$ cat src/rtl/fw_hazard_unit_pkg.sv
// rtl/fw_hazard_unit_pkg.sv - shared types, defaults and helpers for the forwarding/hazard unit
package fw_hazard_unit_pkg;

  localparam int NUM_SRC_DEF    = 2;
  localparam int FW_DEPTH_DEF   = 2;
  localparam int REG_ADDR_W_DEF = 5;
  localparam int SEL_W_DEF      = $clog2(FW_DEPTH_DEF + 1);
  localparam int STG_W_DEF      = SEL_W_DEF;

  typedef logic [SEL_W_DEF-1:0] fw_sel_t;

  localparam fw_sel_t FW_SEL_REGFILE = '0;

  typedef struct packed {
    logic                      valid;
    logic [REG_ADDR_W_DEF-1:0] rd;
    logic [STG_W_DEF-1:0]      rdy_stage;
  } fw_entry_t;

  function automatic int sel_width(input int depth);
    return $clog2(depth + 1);
  endfunction

  // Out-of-range ready stages are pessimistically pushed to the last stage.
  function automatic int norm_rdy(input int stg, input int depth);
    return (stg < 1 || stg > depth) ? depth : stg;
  endfunction

endpackage

$ cat src/rtl/fw_match.sv
// rtl/fw_match.sv - youngest-first producer matcher for one source operand
module fw_match
  import fw_hazard_unit_pkg::*;
#(
  parameter int FW_DEPTH   = 2,
  parameter int REG_ADDR_W = 5,
  parameter int SEL_W      = 2
) (
  input  logic                           used,
  input  logic [REG_ADDR_W-1:0]          addr,
  input  logic [FW_DEPTH-1:0]            trk_valid,
  input  logic [FW_DEPTH*REG_ADDR_W-1:0] trk_rd,
  input  logic [FW_DEPTH*SEL_W-1:0]      trk_rdy,
  output logic [SEL_W-1:0]               sel,
  output logic                           hazard
);

  // Scan oldest to youngest so the youngest match is the last one written.
  always_comb begin
    sel    = SEL_W'(FW_SEL_REGFILE);
    hazard = 1'b0;
    if (used && addr != '0) begin
      for (int j = FW_DEPTH - 1; j >= 0; j--) begin
        if (trk_valid[j] && trk_rd[j*REG_ADDR_W +: REG_ADDR_W] == addr) begin
          if (trk_rdy[j*SEL_W +: SEL_W] <= SEL_W'(j + 1)) begin
            sel    = SEL_W'(j + 1);
            hazard = 1'b0;
          end else begin
            sel    = SEL_W'(FW_SEL_REGFILE);
            hazard = 1'b1;
          end
        end
      end
    end
  end

endmodule

$ cat src/rtl/fw_hazard_unit.sv
// rtl/fw_hazard_unit.sv - in-flight write tracker, per-source forward select and load-use stall
module fw_hazard_unit
  import fw_hazard_unit_pkg::*;
#(
  parameter int  NUM_SRC    = NUM_SRC_DEF,
  parameter int  FW_DEPTH   = FW_DEPTH_DEF,
  parameter int  REG_ADDR_W = REG_ADDR_W_DEF,
  localparam int SEL_W      = sel_width(FW_DEPTH),
  localparam int STG_W      = SEL_W
) (
  input  logic                          clk,
  input  logic                          rst_n,
  input  logic                          id_valid,
  input  logic [NUM_SRC*REG_ADDR_W-1:0] id_src_addr,
  input  logic [NUM_SRC-1:0]            id_src_used,
  input  logic [REG_ADDR_W-1:0]         id_rd_addr,
  input  logic                          id_rd_we,
  input  logic [STG_W-1:0]              id_rdy_stage,
  output logic                          id_ready,
  input  logic                          pipe_freeze,
  input  logic                          ex_flush,
  output logic                          ex_valid,
  output logic [NUM_SRC*SEL_W-1:0]      ex_src_sel
);

  logic [FW_DEPTH-1:0]            trk_valid;
  logic [FW_DEPTH*REG_ADDR_W-1:0] trk_rd;
  logic [FW_DEPTH*STG_W-1:0]      trk_rdy;
  logic [NUM_SRC-1:0]             src_haz;
  logic [NUM_SRC*SEL_W-1:0]       src_sel;
  logic                           hazard;
  logic                           accept;
  logic                           id_we_eff;
  logic [STG_W-1:0]               rdy_norm;

  for (genvar s = 0; s < NUM_SRC; s++) begin : g_src
    fw_match #(
      .FW_DEPTH   (FW_DEPTH),
      .REG_ADDR_W (REG_ADDR_W),
      .SEL_W      (SEL_W)
    ) u_match (
      .used      (id_src_used[s]),
      .addr      (id_src_addr[s*REG_ADDR_W +: REG_ADDR_W]),
      .trk_valid (trk_valid),
      .trk_rd    (trk_rd),
      .trk_rdy   (trk_rdy),
      .sel       (src_sel[s*SEL_W +: SEL_W]),
      .hazard    (src_haz[s])
    );
  end

  assign hazard    = id_valid & (|src_haz);
  assign id_ready  = !pipe_freeze && !hazard;
  assign accept    = id_valid && !hazard && !ex_flush;
  assign id_we_eff = id_rd_we && (id_rd_addr != '0);
  assign rdy_norm  = STG_W'(norm_rdy(int'(id_rdy_stage), FW_DEPTH));

  always_ff @(posedge clk or negedge rst_n) begin
    if (!rst_n) begin
      trk_valid  <= '0;
      trk_rd     <= '0;
      trk_rdy    <= '0;
      ex_valid   <= 1'b0;
      ex_src_sel <= '0;
    end else if (!pipe_freeze) begin
      // A flush kills the EX instruction as it moves into stage 1.
      for (int k = FW_DEPTH - 1; k >= 1; k--) begin
        trk_valid[k]                        <= trk_valid[k-1] && !(k == 1 && ex_flush);
        trk_rd[k*REG_ADDR_W +: REG_ADDR_W]  <= trk_rd[(k-1)*REG_ADDR_W +: REG_ADDR_W];
        trk_rdy[k*STG_W +: STG_W]           <= trk_rdy[(k-1)*STG_W +: STG_W];
      end
      if (accept) begin
        trk_valid[0]            <= id_we_eff;
        trk_rd[0 +: REG_ADDR_W] <= id_rd_addr;
        trk_rdy[0 +: STG_W]     <= rdy_norm;
        ex_valid                <= 1'b1;
        ex_src_sel              <= src_sel;
      end else begin
        trk_valid[0] <= 1'b0;
        ex_valid     <= 1'b0;
        ex_src_sel   <= '0;
      end
    end
  end

endmodule

$ cat config.mk
export PLATFORM = asap7
export DESIGN_NAME = fw_hazard_unit
export DESIGN_NICKNAME = d
export VERILOG_FILES = /design/src/rtl/fw_hazard_unit_pkg.sv /design/src/rtl/fw_match.sv /design/src/rtl/fw_hazard_unit.sv
export SDC_FILE = /design/constraint.sdc
export NUM_CORES = 1
export LEC_CHECK = 0
export ABC_AREA = 0
export BUFFER_PORTS_ARGS = -buffer_cell BUFx2_ASAP7_75t_R
export CORE_ASPECT_RATIO = 1.75
export CORE_MARGIN = 1
export CORE_UTILIZATION = 45
export CORNER = BC
export CTS_BUF_LIST = BUFx4_ASAP7_75t_R
export DETAILED_ROUTE_END_ITERATION = 6
export PLACE_DENSITY = 0.68
export SLEW_MARGIN = 20
export SYNTH_ARGS = -nofsm -noshare
export SYNTH_HDL_FRONTEND = slang
export SYNTH_SLANG_ARGS = --single-unit
$ cat constraint.sdc
# times in ps, capacitances in fF
create_clock -name clk -period 435 [get_ports clk]
set_clock_uncertainty 10 [all_clocks]
set_input_delay 65.25 -clock clk [delete_from_list [all_inputs] [get_ports clk]]
set_output_delay 65.25 -clock clk [all_outputs]
set_load 3 [all_outputs]
==> results of run 1 <==
routing by layer:
metal	track usage	wire [microns]	vias to the layer above
M1	-	-	582
M2	0.1467	154	825
M3	0.1698	256	66
M4	0.01922	31	12
M5	0.01968	10	0
M6	0	0	0
M7	0	0	-
final timing paths:
path	start	endpoint	slack [ps]
worst max-delay path	trk_rd[3]	id_ready	82
worst min-delay path	rst_n	trk_rd[8]	22
worst max register to register	trk_rd[3]	trk_rdy[1]	182
worst min register to register	trk_rdy[0]	trk_rdy[2]	32
max in group asynchronous	rst_n	trk_rd[2]	377
min in group clk	id_rd_we	trk_valid[0]	28
worst reg2reg max path, delay by kind of cell (launching register included):
family          cells  stage delay [ps]
compound gates      2               47
flops               1               65
simple gates        4              119
flip-flops by register name (all words and copies together) (netlist names):
name,count
trk_valid,2
ex_valid,1
trk_rdy,4
trk_rd,10
ex_src_sel,4
kinds of logic (layout without fill, tap and decap cells):
group / after synthesis / count (layout)
XOR/XNOR: 11 / 11
buffers and inverters: 22 / 48
AND/OR/NAND/NOR: 56 / 56
AO/OA/AOI/OAI: 35 / 35
flip-flops: 21 / 21
other: 1 / 21
through the flow:
step	hold slack [ps]	area (sq um)	setup slack (ps)	std cells
2_1_floorplan	29.18	21.86	152.0	166
3_3_place_gp	30.67	25.03	116.6	254
3_5_place_dp	32.29	25.03	114.9	254
4_1_cts	23.15	25.40	82.44	258
5_1_grt	23.35	25.40	72.36	258
6_report	22.39	25.40	82.35	258
layout make-up:
cell class	instances	area [sq um]	share of cell area
Multi-Input combinational cell	102	11.43	0.4501
Sequential cell	21	7.961	0.3134
Timing Repair Buffer	30	2.187	0.08611
Tap cell	66	1.925	0.07577
Tie cell	21	0.9185	0.03617
Inverter	14	0.6124	0.02411
Clock buffer	3	0.3062	0.01206
Clock inverter	1	0.05832	0.002296
report_power, final:
| part | leakage [nW] | switching [mW] | internal [mW] |
|---|---|---|---|
| sequential | 2.37 | 0.0165 | 0.0665 |
| clock | 0.261 | 0.0231 | 0.0174 |
| combinational | 9.97 | 0.0259 | 0.0330 |
| total | 12.6 | 0.0655 | 0.117 |
layout by cell type (no fill, tap or decap):
master / count
BUFx2: 30
DFFASRHQNx1: 21
TIEHIx1: 21
INVx1: 14
NAND2x1: 14
XOR2x2: 11
AND2x2: 10
AOI21x1: 9
OAI22x1: 7
AND3x1: 7
NOR2x1: 4
AO21x1: 4
AND4x1: 4
OR4x1: 3
OR5x1: 3
OR2x2: 3
OA21x2: 3
OA22x2: 3
AO32x1: 3
BUFx4: 3
OAI21x1: 2
OA211x2: 2
AND5x1: 2
OR3x1: 2
AND2x4: 1
AO21x2: 1
AND5x2: 1
AOI22x1: 1
OR3x2: 1
AND3x2: 1
INVx2: 1
==> out/results.tsv, run 1 <==
stage	metric	value	unit
synth	yosysUniqueCellTypes	32	
synth	synth_area_leaders	DFFASRHQNx1, XOR2x2, NAND2x1	
timing	rsz0062_at_grt	no	
worst_hold_path	hp-class	input pin to asynchronous set/reset pin	
worst_setup_path	slowest_stage	DFFASRHQNx1	
grt	grt_max_degree	22	
synth	synthesis.area	20.98	sq um
synth	synthAdderAreaFrac	0	
timing	worst_slew_pin_slew	70.07	ps
power_and_ir_drop	power_density	7182	nW/um^2
worst_setup_path	critPathBufInv	1	
clock_network	cts_hold_buf	0	
synth	synth_top_area_cell	DFFASRHQNx1	
cells_and_area	antenna_cells	0	
synth	synth_top_area_frac	0.3794	
synth	synthCells	146	
synth	avgSynthCellArea	0.1437	sq um
clock_network	h-tree-depth	1	
drt	drt_iter0_drc	50	
placement	port_buffers	30	
grt	grt_pass1_wl	727	microns
power_and_ir_drop	power.total	0.1824	mW
cells_and_area	fin_nets	218	
worst_setup_path	worst-r2r-cell-count	6	
worst_setup_path	crit_path_cell_trace	AND2x4 -> OR5x1 -> OR2x2 -> AO21x2 -> NAND2x1 -> AOI21x1 -> BUFx2	
worst_setup_path	crit_required	360	ps
clock_network	clkLatencyLatePin	40	ps
floorplan	start_util	0.4590	
worst_setup_path	path_class	flip-flop to output port	
job	maxCapViolations	0	
synth	ys_seq_area_frac	0.3794	
clock_network	clock_sinks	21	
grt	grt.overflow.total	0	
clock_network	cts.clk_slew.worst_paths	18	ps
drt	antenna_left	0	
drt	vias_per_cell	5.756	
clock_network	cts_setup_buffers	0	
worst_setup_path	slowest_delay	65	ps
power_and_ir_drop	leakagePower	12.60	nW
floorplan	die_h	11.03	microns
cells_and_area	layout-drive-gt1-share	0.3698	
worst_setup_path	cp_top_family	simple AND/OR/NAND/NOR gates	
clock_network	numCtsBuffers	3	
drt	first_pass_iters	3	
grt	grt_pass1_vias	1495	
drt	vias	1485	
worst_setup_path	path_depth	7	
floorplan	die_width	7.161	microns
clock_network	ctsLongestPathBuffers	2	
floorplan	core_area	45.71	sq um
run_status	status	complete, no violations	
synth	async_flop_share	1.000	
floorplan	ios	31	
synth	synth_xor_area_frac	0.08409	
cells_and_area	n_fill_cell	254	
clock_network	cts_resized	0	
worst_setup_path	cp-start-kind	flip-flop	
power_and_ir_drop	max-vdd-ir-drop	2.339	mV
synth	yosys_warnings	1	
synth	ys_seq_elements	21	
timing	fin_crit_sh	0.8107	
placement	gp_congestion	0.5191	
cells_and_area	areaGrowthSynthToFinish	21.05	%
grt	grt_usage	0.07412	
timing	finalCriticalPeriod	352.6	ps
worst_setup_path	end_kind	output port	
cells_and_area	final_util	0.5557	
timing	hold_violations	0	
synth	synthFlopType	DFFASRHQNx1	
timing	final-setup-viol-count	0	
synth	yosys-top-cells-count	DFFASRHQNx1, INVx1, NAND2x1, XOR2x2, AND2x2	
drt	routed_wl	451	microns
timing	fin_setup_tns	0	ps
timing	slew_violations	0	
timing	max_slew_margin	0.7810	
clock_network	cts_tree	built	
floorplan	num_rows	33	
worst_setup_path	crit_fanout	8	
worst_setup_path	cp.arrival	277	ps
timing	fmax	2836	MHz
synth	synth_comb_area_leader	simple AND/OR/NAND/NOR gates	
synth	synth_most_common_cell	DFFASRHQNx1	
synth	synthSimpleGateAreaFrac	0.2592	
placement	dp_hpwl	368.6	microns
synth	synth_compound_area_frac	0.2015	
floorplan	die_area	79.00	sq um
drt	drcViolationCount	0	
drt	wl_per_cell	1.748	microns
clock_network	root_buffer	BUFx4	
No activity file was read; power rests on OpenSTA's default activity.
==> run 2: changes to the inputs <==
- ABC_AREA: 0 -> 1
- PLACE_DENSITY: 0.68 -> 0.67
- clock period: 435 -> 350 ps (I/O delays scaled with it)
==> run 2 against run 1 <==
Effect of this change:
- via count up 4.1%
- utilization rose by 1.5 points
- sequential cell count is the same
- critical path depth rose by 1
- count of clock-buffer cells in the layout unchanged
- critical endpoint unchanged
- routed wire length decreased by 11%
- design area is 17% higher
- sequential share of layout area is 4.5 points lower
- combinational power grew 77%
- highest routed layer unchanged
- register-to-register slack got worse by 57 ps
- synthesized area up 16%
==> out/results.tsv, run 2 <==
stage	metric	value	unit	change
clock_network	root_buffer	BUFx4		
worst_setup_path	cp.arrival	238	ps	-39 ps
synth	yosysUniqueCellTypes	20		-38%
drt	wl_per_cell	1.349	microns	-23%
worst_setup_path	cp_top_family	simple AND/OR/NAND/NOR gates		
power_and_ir_drop	power_density	8215	nW/um^2	+14%
grt	grt_pass1_wl	675	microns	-7.2%
synth	synth_compound_area_frac	0.1483		-0.05320
cells_and_area	n_fill_cell	300		+18%
cells_and_area	antenna_cells	0		unchanged
cells_and_area	reg.largest.list	trk_rd (10), ex_src_sel (4), trk_rdy (4)		
floorplan	die_h	11.74	microns	+6.4%
drt	vias_per_cell	5.188		-9.9%
synth	synthFlopType	DFFASRHQNx1		
clock_network	cts_resized	0		unchanged
worst_setup_path	slowest_delay	51	ps	-13 ps
grt	grt.overflow.total	0		unchanged
clock_network	h-tree-depth	1		unchanged
clock_network	ctsLongestPathBuffers	2		unchanged
cells_and_area	layout-drive-gt1-share	0.3114		-0.05839
placement	port_buffers	30		unchanged
timing	fin_setup_tns	0	ps	unchanged
clock_network	numCtsBuffers	3		unchanged
timing	max_slew_margin	0.7925		+0.01152
cells_and_area	fin_nets	254		+17%
synth	ys_seq_elements	21		unchanged
timing	hold_violations	0		unchanged
synth	async_flop_share	1.000		unchanged
floorplan	die_width	7.563	microns	+5.6%
power_and_ir_drop	power.total	0.2439	mW	+34%
clock_network	clkLatencyLatePin	39	ps	about the same
drt	antenna_left	0		unchanged
synth	yosys-top-cells-count	INVx1, NAND2x1, DFFASRHQNx1, XOR2x2, OAI21x1		
clock_network	cts_tree	built		
cells_and_area	largest_reg_flops	10		unchanged
worst_setup_path	critPathBufInv	1		unchanged
synth	synth_area_leaders	DFFASRHQNx1, XOR2x2, OAI21x1		
synth	synth_xor_area_frac	0.1316		+0.04749
grt	grt_max_degree	22		unchanged
worst_setup_path	end_kind	output port		
floorplan	core_area	52.05	sq um	+14%
clock_network	cts.clk_slew.worst_paths	18	ps	about the same
drt	vias	1546		+4.1%
cells_and_area	top_register	trk_rd		
cells_and_area	mostFrequentLayoutCell	BUFx2		
timing	fin_crit_sh	0.8591		
timing	worst_slew_pin_slew	66.39	ps	-3.687 ps
floorplan	start_util	0.4683		+0.009326
synth	synthCells	176		+21%
cells_and_area	areaGrowthSynthToFinish	21.77	%	
clock_network	cts_setup_buffers	0		unchanged
floorplan	num_rows	35		+6.1%
drt	drt_iter0_drc	17		-66%
synth	yosys_warnings	1		unchanged
drt	first_pass_iters	2		-1
floorplan	ios	31		unchanged
placement	dp_hpwl	353.8	microns	-4.0%
placement	gp_congestion	0.5035		-3.0%
synth	synth_most_common_cell	INVx1		
run_status	status	complete, no violations		
synth	synth_comb_area_leader	simple AND/OR/NAND/NOR gates		
worst_setup_path	reg2reg_slack	125	ps	-57 ps
timing	fmax	3326	MHz	
synth	synthesis.area	24.38	sq um	+16%
worst_setup_path	path_class	flip-flop to output port		
cells_and_area	final_cell_mix	BUFx2, INVx1, NAND2x1, DFFASRHQNx1, TIEHIx1		
clock_network	clock_sinks	21		unchanged
synth	synth_top_area_cell	DFFASRHQNx1		
synth	ys_seq_area_frac	0.3266		-0.05288
timing	final-setup-viol-count	0		unchanged
floorplan	die_area	88.75	sq um	+12%
grt	grt_usage	0.05881		-0.01531
power_and_ir_drop	leakagePower	14.81	nW	+18%
worst_setup_path	rr_startpoint	trk_rd[4]		
worst_setup_path	crit_fanout	8		unchanged
job	maxCapViolations	0		unchanged
power_and_ir_drop	max-vdd-ir-drop	3.056	mV	+31%
synth	synthSimpleGateAreaFrac	0.3278		+0.06854
timing	rsz0062_at_grt	no		
worst_setup_path	crit_required	288	ps	-72 ps
worst_hold_path	hp-class	input pin to asynchronous set/reset pin		
worst_setup_path	cp-start-kind	flip-flop		
timing	finalCriticalPeriod	300.7	ps	
synth	synthAdderAreaFrac	0		unchanged
synth	avgSynthCellArea	0.1385	sq um	-3.6%
clock_network	cts_hold_buf	0		unchanged
timing	slew_violations	0		unchanged
worst_setup_path	slowest_stage	DFFASRHQNx1		
drt	drcViolationCount	0		unchanged
worst_setup_path	crit_path_cell_trace	XOR2x2 -> NAND2x2 -> NOR3x1 -> AOI21x1 -> NAND2x1 -> NAND2x1 -> AOI21x1 -> BUFx2		
synth	synth_top_area_frac	0.3266		-0.05288
drt	routed_wl	402	microns	-11%
grt	grt_pass1_vias	1542		+3.1%
worst_setup_path	worstSetupStartpoint	trk_rd[4]		
run 2: per-layer routing:
metal  global-route usage  vias up  wire, microns
M7                      0        -              0
M6                      0        0              0
M5                0.02026        0             17
M4                0.01572       20             23
M3                 0.1332       64            227
M2                 0.1139      824            134
M1                      -      638              -
run 2: worst paths after layout:
kind | cells after the start | endpoint
worst max-delay path | 8 | id_ready
worst min-delay path | 1 | ex_valid
worst max register to register | 8 | ex_src_sel[1]
worst min register to register | 1 | ex_valid
max in group asynchronous | 1 | trk_rd[7]
min in group clk | 3 | trk_valid[0]
run 2: where the power goes:
part           switching (mW)  internal, mW  leakage (nW)  total [mW]
clock                  0.0281        0.0216         0.261      0.0497
combinational          0.0564        0.0472          12.3       0.104
sequential             0.0121        0.0784          2.28      0.0904
total                  0.0966         0.147          14.8       0.244
run 2: layout make-up:
cell class | instances | area, sq um | share of cell area
Tie cell | 21 | 0.9185 | 0.03094
Inverter | 28 | 1.312 | 0.04420
Tap cell | 70 | 2.041 | 0.06876
Clock buffer | 3 | 0.3062 | 0.01031
Multi-Input combinational cell | 123 | 14.81 | 0.4990
Sequential cell | 21 | 7.961 | 0.2682
Timing Repair Buffer | 31 | 2.274 | 0.07662
Clock inverter | 1 | 0.05832 | 0.001965
run 2: per-stage QoR:
step / utilization / setup WS [ps] / cells / instance area, sq um / hold slack (ps)
floorplan: - / 116.2 / 196 / 25.25 / 25.60
global placement: 0.5633 / 77.01 / 294 / 29.32 / 28.01
detailed placement: 0.5633 / 77.74 / 294 / 29.32 / 28.84
CTS: 0.5703 / 49.11 / 298 / 29.68 / 10.38
global route: 0.5703 / 39.42 / 298 / 29.68 / 9.564
finish: 0.5703 / 49.30 / 298 / 29.68 / 8.910
run 2: logic make-up (layout without fill, tap and decap cells):
group	after synthesis	in the layout
flops	21	21
xor+xnor	20	20
compound gates	33	33
simple gates	70	70
buf+inv	31	63
other cells	1	21
run 2: worst reg2reg max path, stage delays in order, from the launching register on:
cell and delay (ps):
DFFASRHQNx1 51, XOR2x2 28, NAND2x2 14, NOR3x1 20, AOI21x1 18, NOR2x2 11
NOR2x2 23, NAND2x2 24, OAI21x1 13
==> run 3: changes to the inputs <==
- ABC_AREA: 1 -> default
- PLACE_DENSITY: 0.67 -> 0.68
==> run 3 against run 2 <==
Effect of this change:
- count of clock-buffer cells in the layout stayed put
- global-route usage is 1.5 points higher
- setup slack worse by 39 ps
- via count down 0.65%
- routed wire length is 15% higher
- clock power grew 3%
- total power shrank 6.7%
- largest cell class unchanged
- highest routed layer unchanged
==> out/results.tsv, run 3 (synthesized netlist as in run 1, its figures left out) <==
stage	metric	value	unit	change
worst_setup_path	end_kind	output port		
timing	max_slew_margin	0.7679		-0.02464
grt	grt_max_degree	22		unchanged
worst_setup_path	path_class	flip-flop to output port		
placement	gp_congestion	0.5315		+5.6%
drt	first_pass_iters	2		unchanged
power_and_ir_drop	power_density	8962	nW/um^2	+9.1%
timing	rsz0062_at_grt	no		
placement	pre_cts_slack	54.46	ps	-23.27 ps
power_and_ir_drop	max-vdd-ir-drop	3.147	mV	+3.0%
grt	grt_pass1_wl	735	microns	+8.9%
drt	antenna_left	0		unchanged
timing	hold_violations	0		unchanged
power_and_ir_drop	power.total	0.2276	mW	-6.7%
power_and_ir_drop	switching_share	0.3613		-0.03500
worst_setup_path	cp.arrival	277	ps	+39 ps
timing	fin_setup_tns	0	ps	unchanged
cells_and_area	final_cell_mix	BUFx2, DFFASRHQNx1, TIEHIx1, INVx1, NAND2x1		
placement	placedCellCount	254		-14%
floorplan	start_util	0.4590		-0.009326
job	maxCapViolations	0		unchanged
placement	dp_hpwl	373.6	microns	+5.6%
clock_network	numCtsBuffers	3		unchanged
timing	final-setup-viol-count	0		unchanged
cells_and_area	mostFrequentLayoutCell	BUFx2		
cells_and_area	antenna_cells	0		unchanged
cells_and_area	n_fill_cell	272		-9.3%
clock_network	ctsLongestPathBuffers	2		unchanged
drt	routed_wl	462	microns	+15%
clock_network	root_buffer	BUFx4		
timing	worst_slack	10.61	ps	-38.70 ps
grt	grt_usage	0.07406		+0.01525
cells_and_area	layout-drive-gt1-share	0.3698		+0.05839
cells_and_area	largest_reg_flops	10		unchanged
worst_hold_path	hp-class	input pin to asynchronous set/reset pin		
worst_setup_path	cp-start-kind	flip-flop		
power_and_ir_drop	p_clk_frac	0.225		+0.021
timing	fin_crit_sh	0.9697		+0.1106
floorplan	die_width	7.161	microns	-5.3%
run_status	status	complete, no violations		
power_and_ir_drop	p_sw	0.08224	mW	-15%
clock_network	cts_setup_buffers	0		unchanged
power_and_ir_drop	combPwrFrac	0.322		-0.103
timing	holdWs	9.434	ps	+0.5246 ps
cells_and_area	layout.cells.non_filler	258		-13%
cells_and_area	final_area	25.40	sq um	-14%
drt	drt_iter0_drc	34		+17
cells_and_area	final_util	0.5557		-0.01465
clock_network	clock_sinks	21		unchanged
drt	drcViolationCount	0		unchanged
worst_setup_path	crit_required	288	ps	about the same
floorplan	ios	31		unchanged
timing	slew_violations	0		unchanged
drt	wl_per_cell	1.791	microns	+33%
worst_setup_path	crit_fanout	8		unchanged
clock_network	h-tree-depth	1		unchanged
floorplan	die_area	79.00	sq um	-11%
clock_network	cts.clk_slew.worst_paths	18	ps	about the same
clock_network	cts_tree	built		
cells_and_area	reg.largest.list	trk_rd (10), ex_src_sel (4), trk_rdy (4)		
placement	port_buffers	30		unchanged
power_and_ir_drop	seqPwrFrac	0.453		+0.082
cells_and_area	top_register	trk_rd		
floorplan	die_h	11.03	microns	-6.0%
power_and_ir_drop	internal-power	0.1454	mW	-1.2%
floorplan	core_area	45.71	sq um	-12%
timing	worst_slew_pin_slew	74.27	ps	+7.885 ps
timing	fmax	2946	MHz	-11%
power_and_ir_drop	leakagePower	12.60	nW	-15%
drt	vias_per_cell	5.953		+15%
placement	dpl-instance-area	25.03	sq um	-15%
clock_network	clkLatencyLatePin	40	ps	about the same
cells_and_area	fin_nets	218		-14%
clock_network	cts_hold_buf	0		unchanged
grt	grt.overflow.total	0		unchanged
clock_network	cts_resized	0		unchanged
floorplan	num_rows	33		-5.7%
drt	vias	1536		-0.65%
grt	grt_pass1_vias	1533		-0.58%
timing	finalCriticalPeriod	339.4	ps	+38.70 ps
cells_and_area	areaGrowthSynthToFinish	21.05	%	
run 3: layout make-up:
cell class	count	area [sq um]	share of cell area
clock buffer	3	0.3062	0.01206
clock inverter	1	0.05832	0.002296
inverter	14	0.6124	0.02411
multi-input combinational	102	11.43	0.4501
sequential	21	7.961	0.3134
tap	66	1.925	0.07577
tie	21	0.9185	0.03617
timing repair buffer	30	2.187	0.08611
run 3: worst paths after layout:
kind	startpoint	to	slack, ps	cells past startpoint
worst min-delay path	rst_n	trk_rd[7]	9	1
worst min register to register	trk_rdy[0]	trk_rdy[0]	32	1
worst max-delay path	trk_rd[3]	id_ready	11	7
max in group asynchronous	rst_n	trk_rdy[2]	304	1
worst max register to register	trk_rd[3]	trk_rdy[1]	98	6
min in group clk	id_rd_we	trk_valid[0]	16	2
run 3: per-layer routing:
metal	global-route usage	up-vias	routed length [microns]
M7	0	-	0
M6	0	0	0
M5	0.02175	0	11
M4	0.01922	15	33
M3	0.1714	85	262
M2	0.1426	854	155
M1	-	582	-
run 3: power groups by stage:
stage / clock network (mW) / registers, mW / logic, mW
final: 0.0511 / 0.103 / 0.0733
after CTS: 0.0508 / 0.103 / 0.0732
after global routing: 0.0532 / 0.104 / 0.0762
after detailed placement: 0 / 0.105 / 0.0730
after floorplan: 0 / 0.0955 / 0.0704
after global placement: 0 / 0.105 / 0.0720
run 3: worst max-delay path, cell delays in order, from the launching register on:
cell and delay (ps):
DFFASRHQNx1 64, AND2x4 24, OR5x1 37, OR2x2 21, AO21x2 22, NAND2x1 36, AOI21x1 11, BUFx2 19
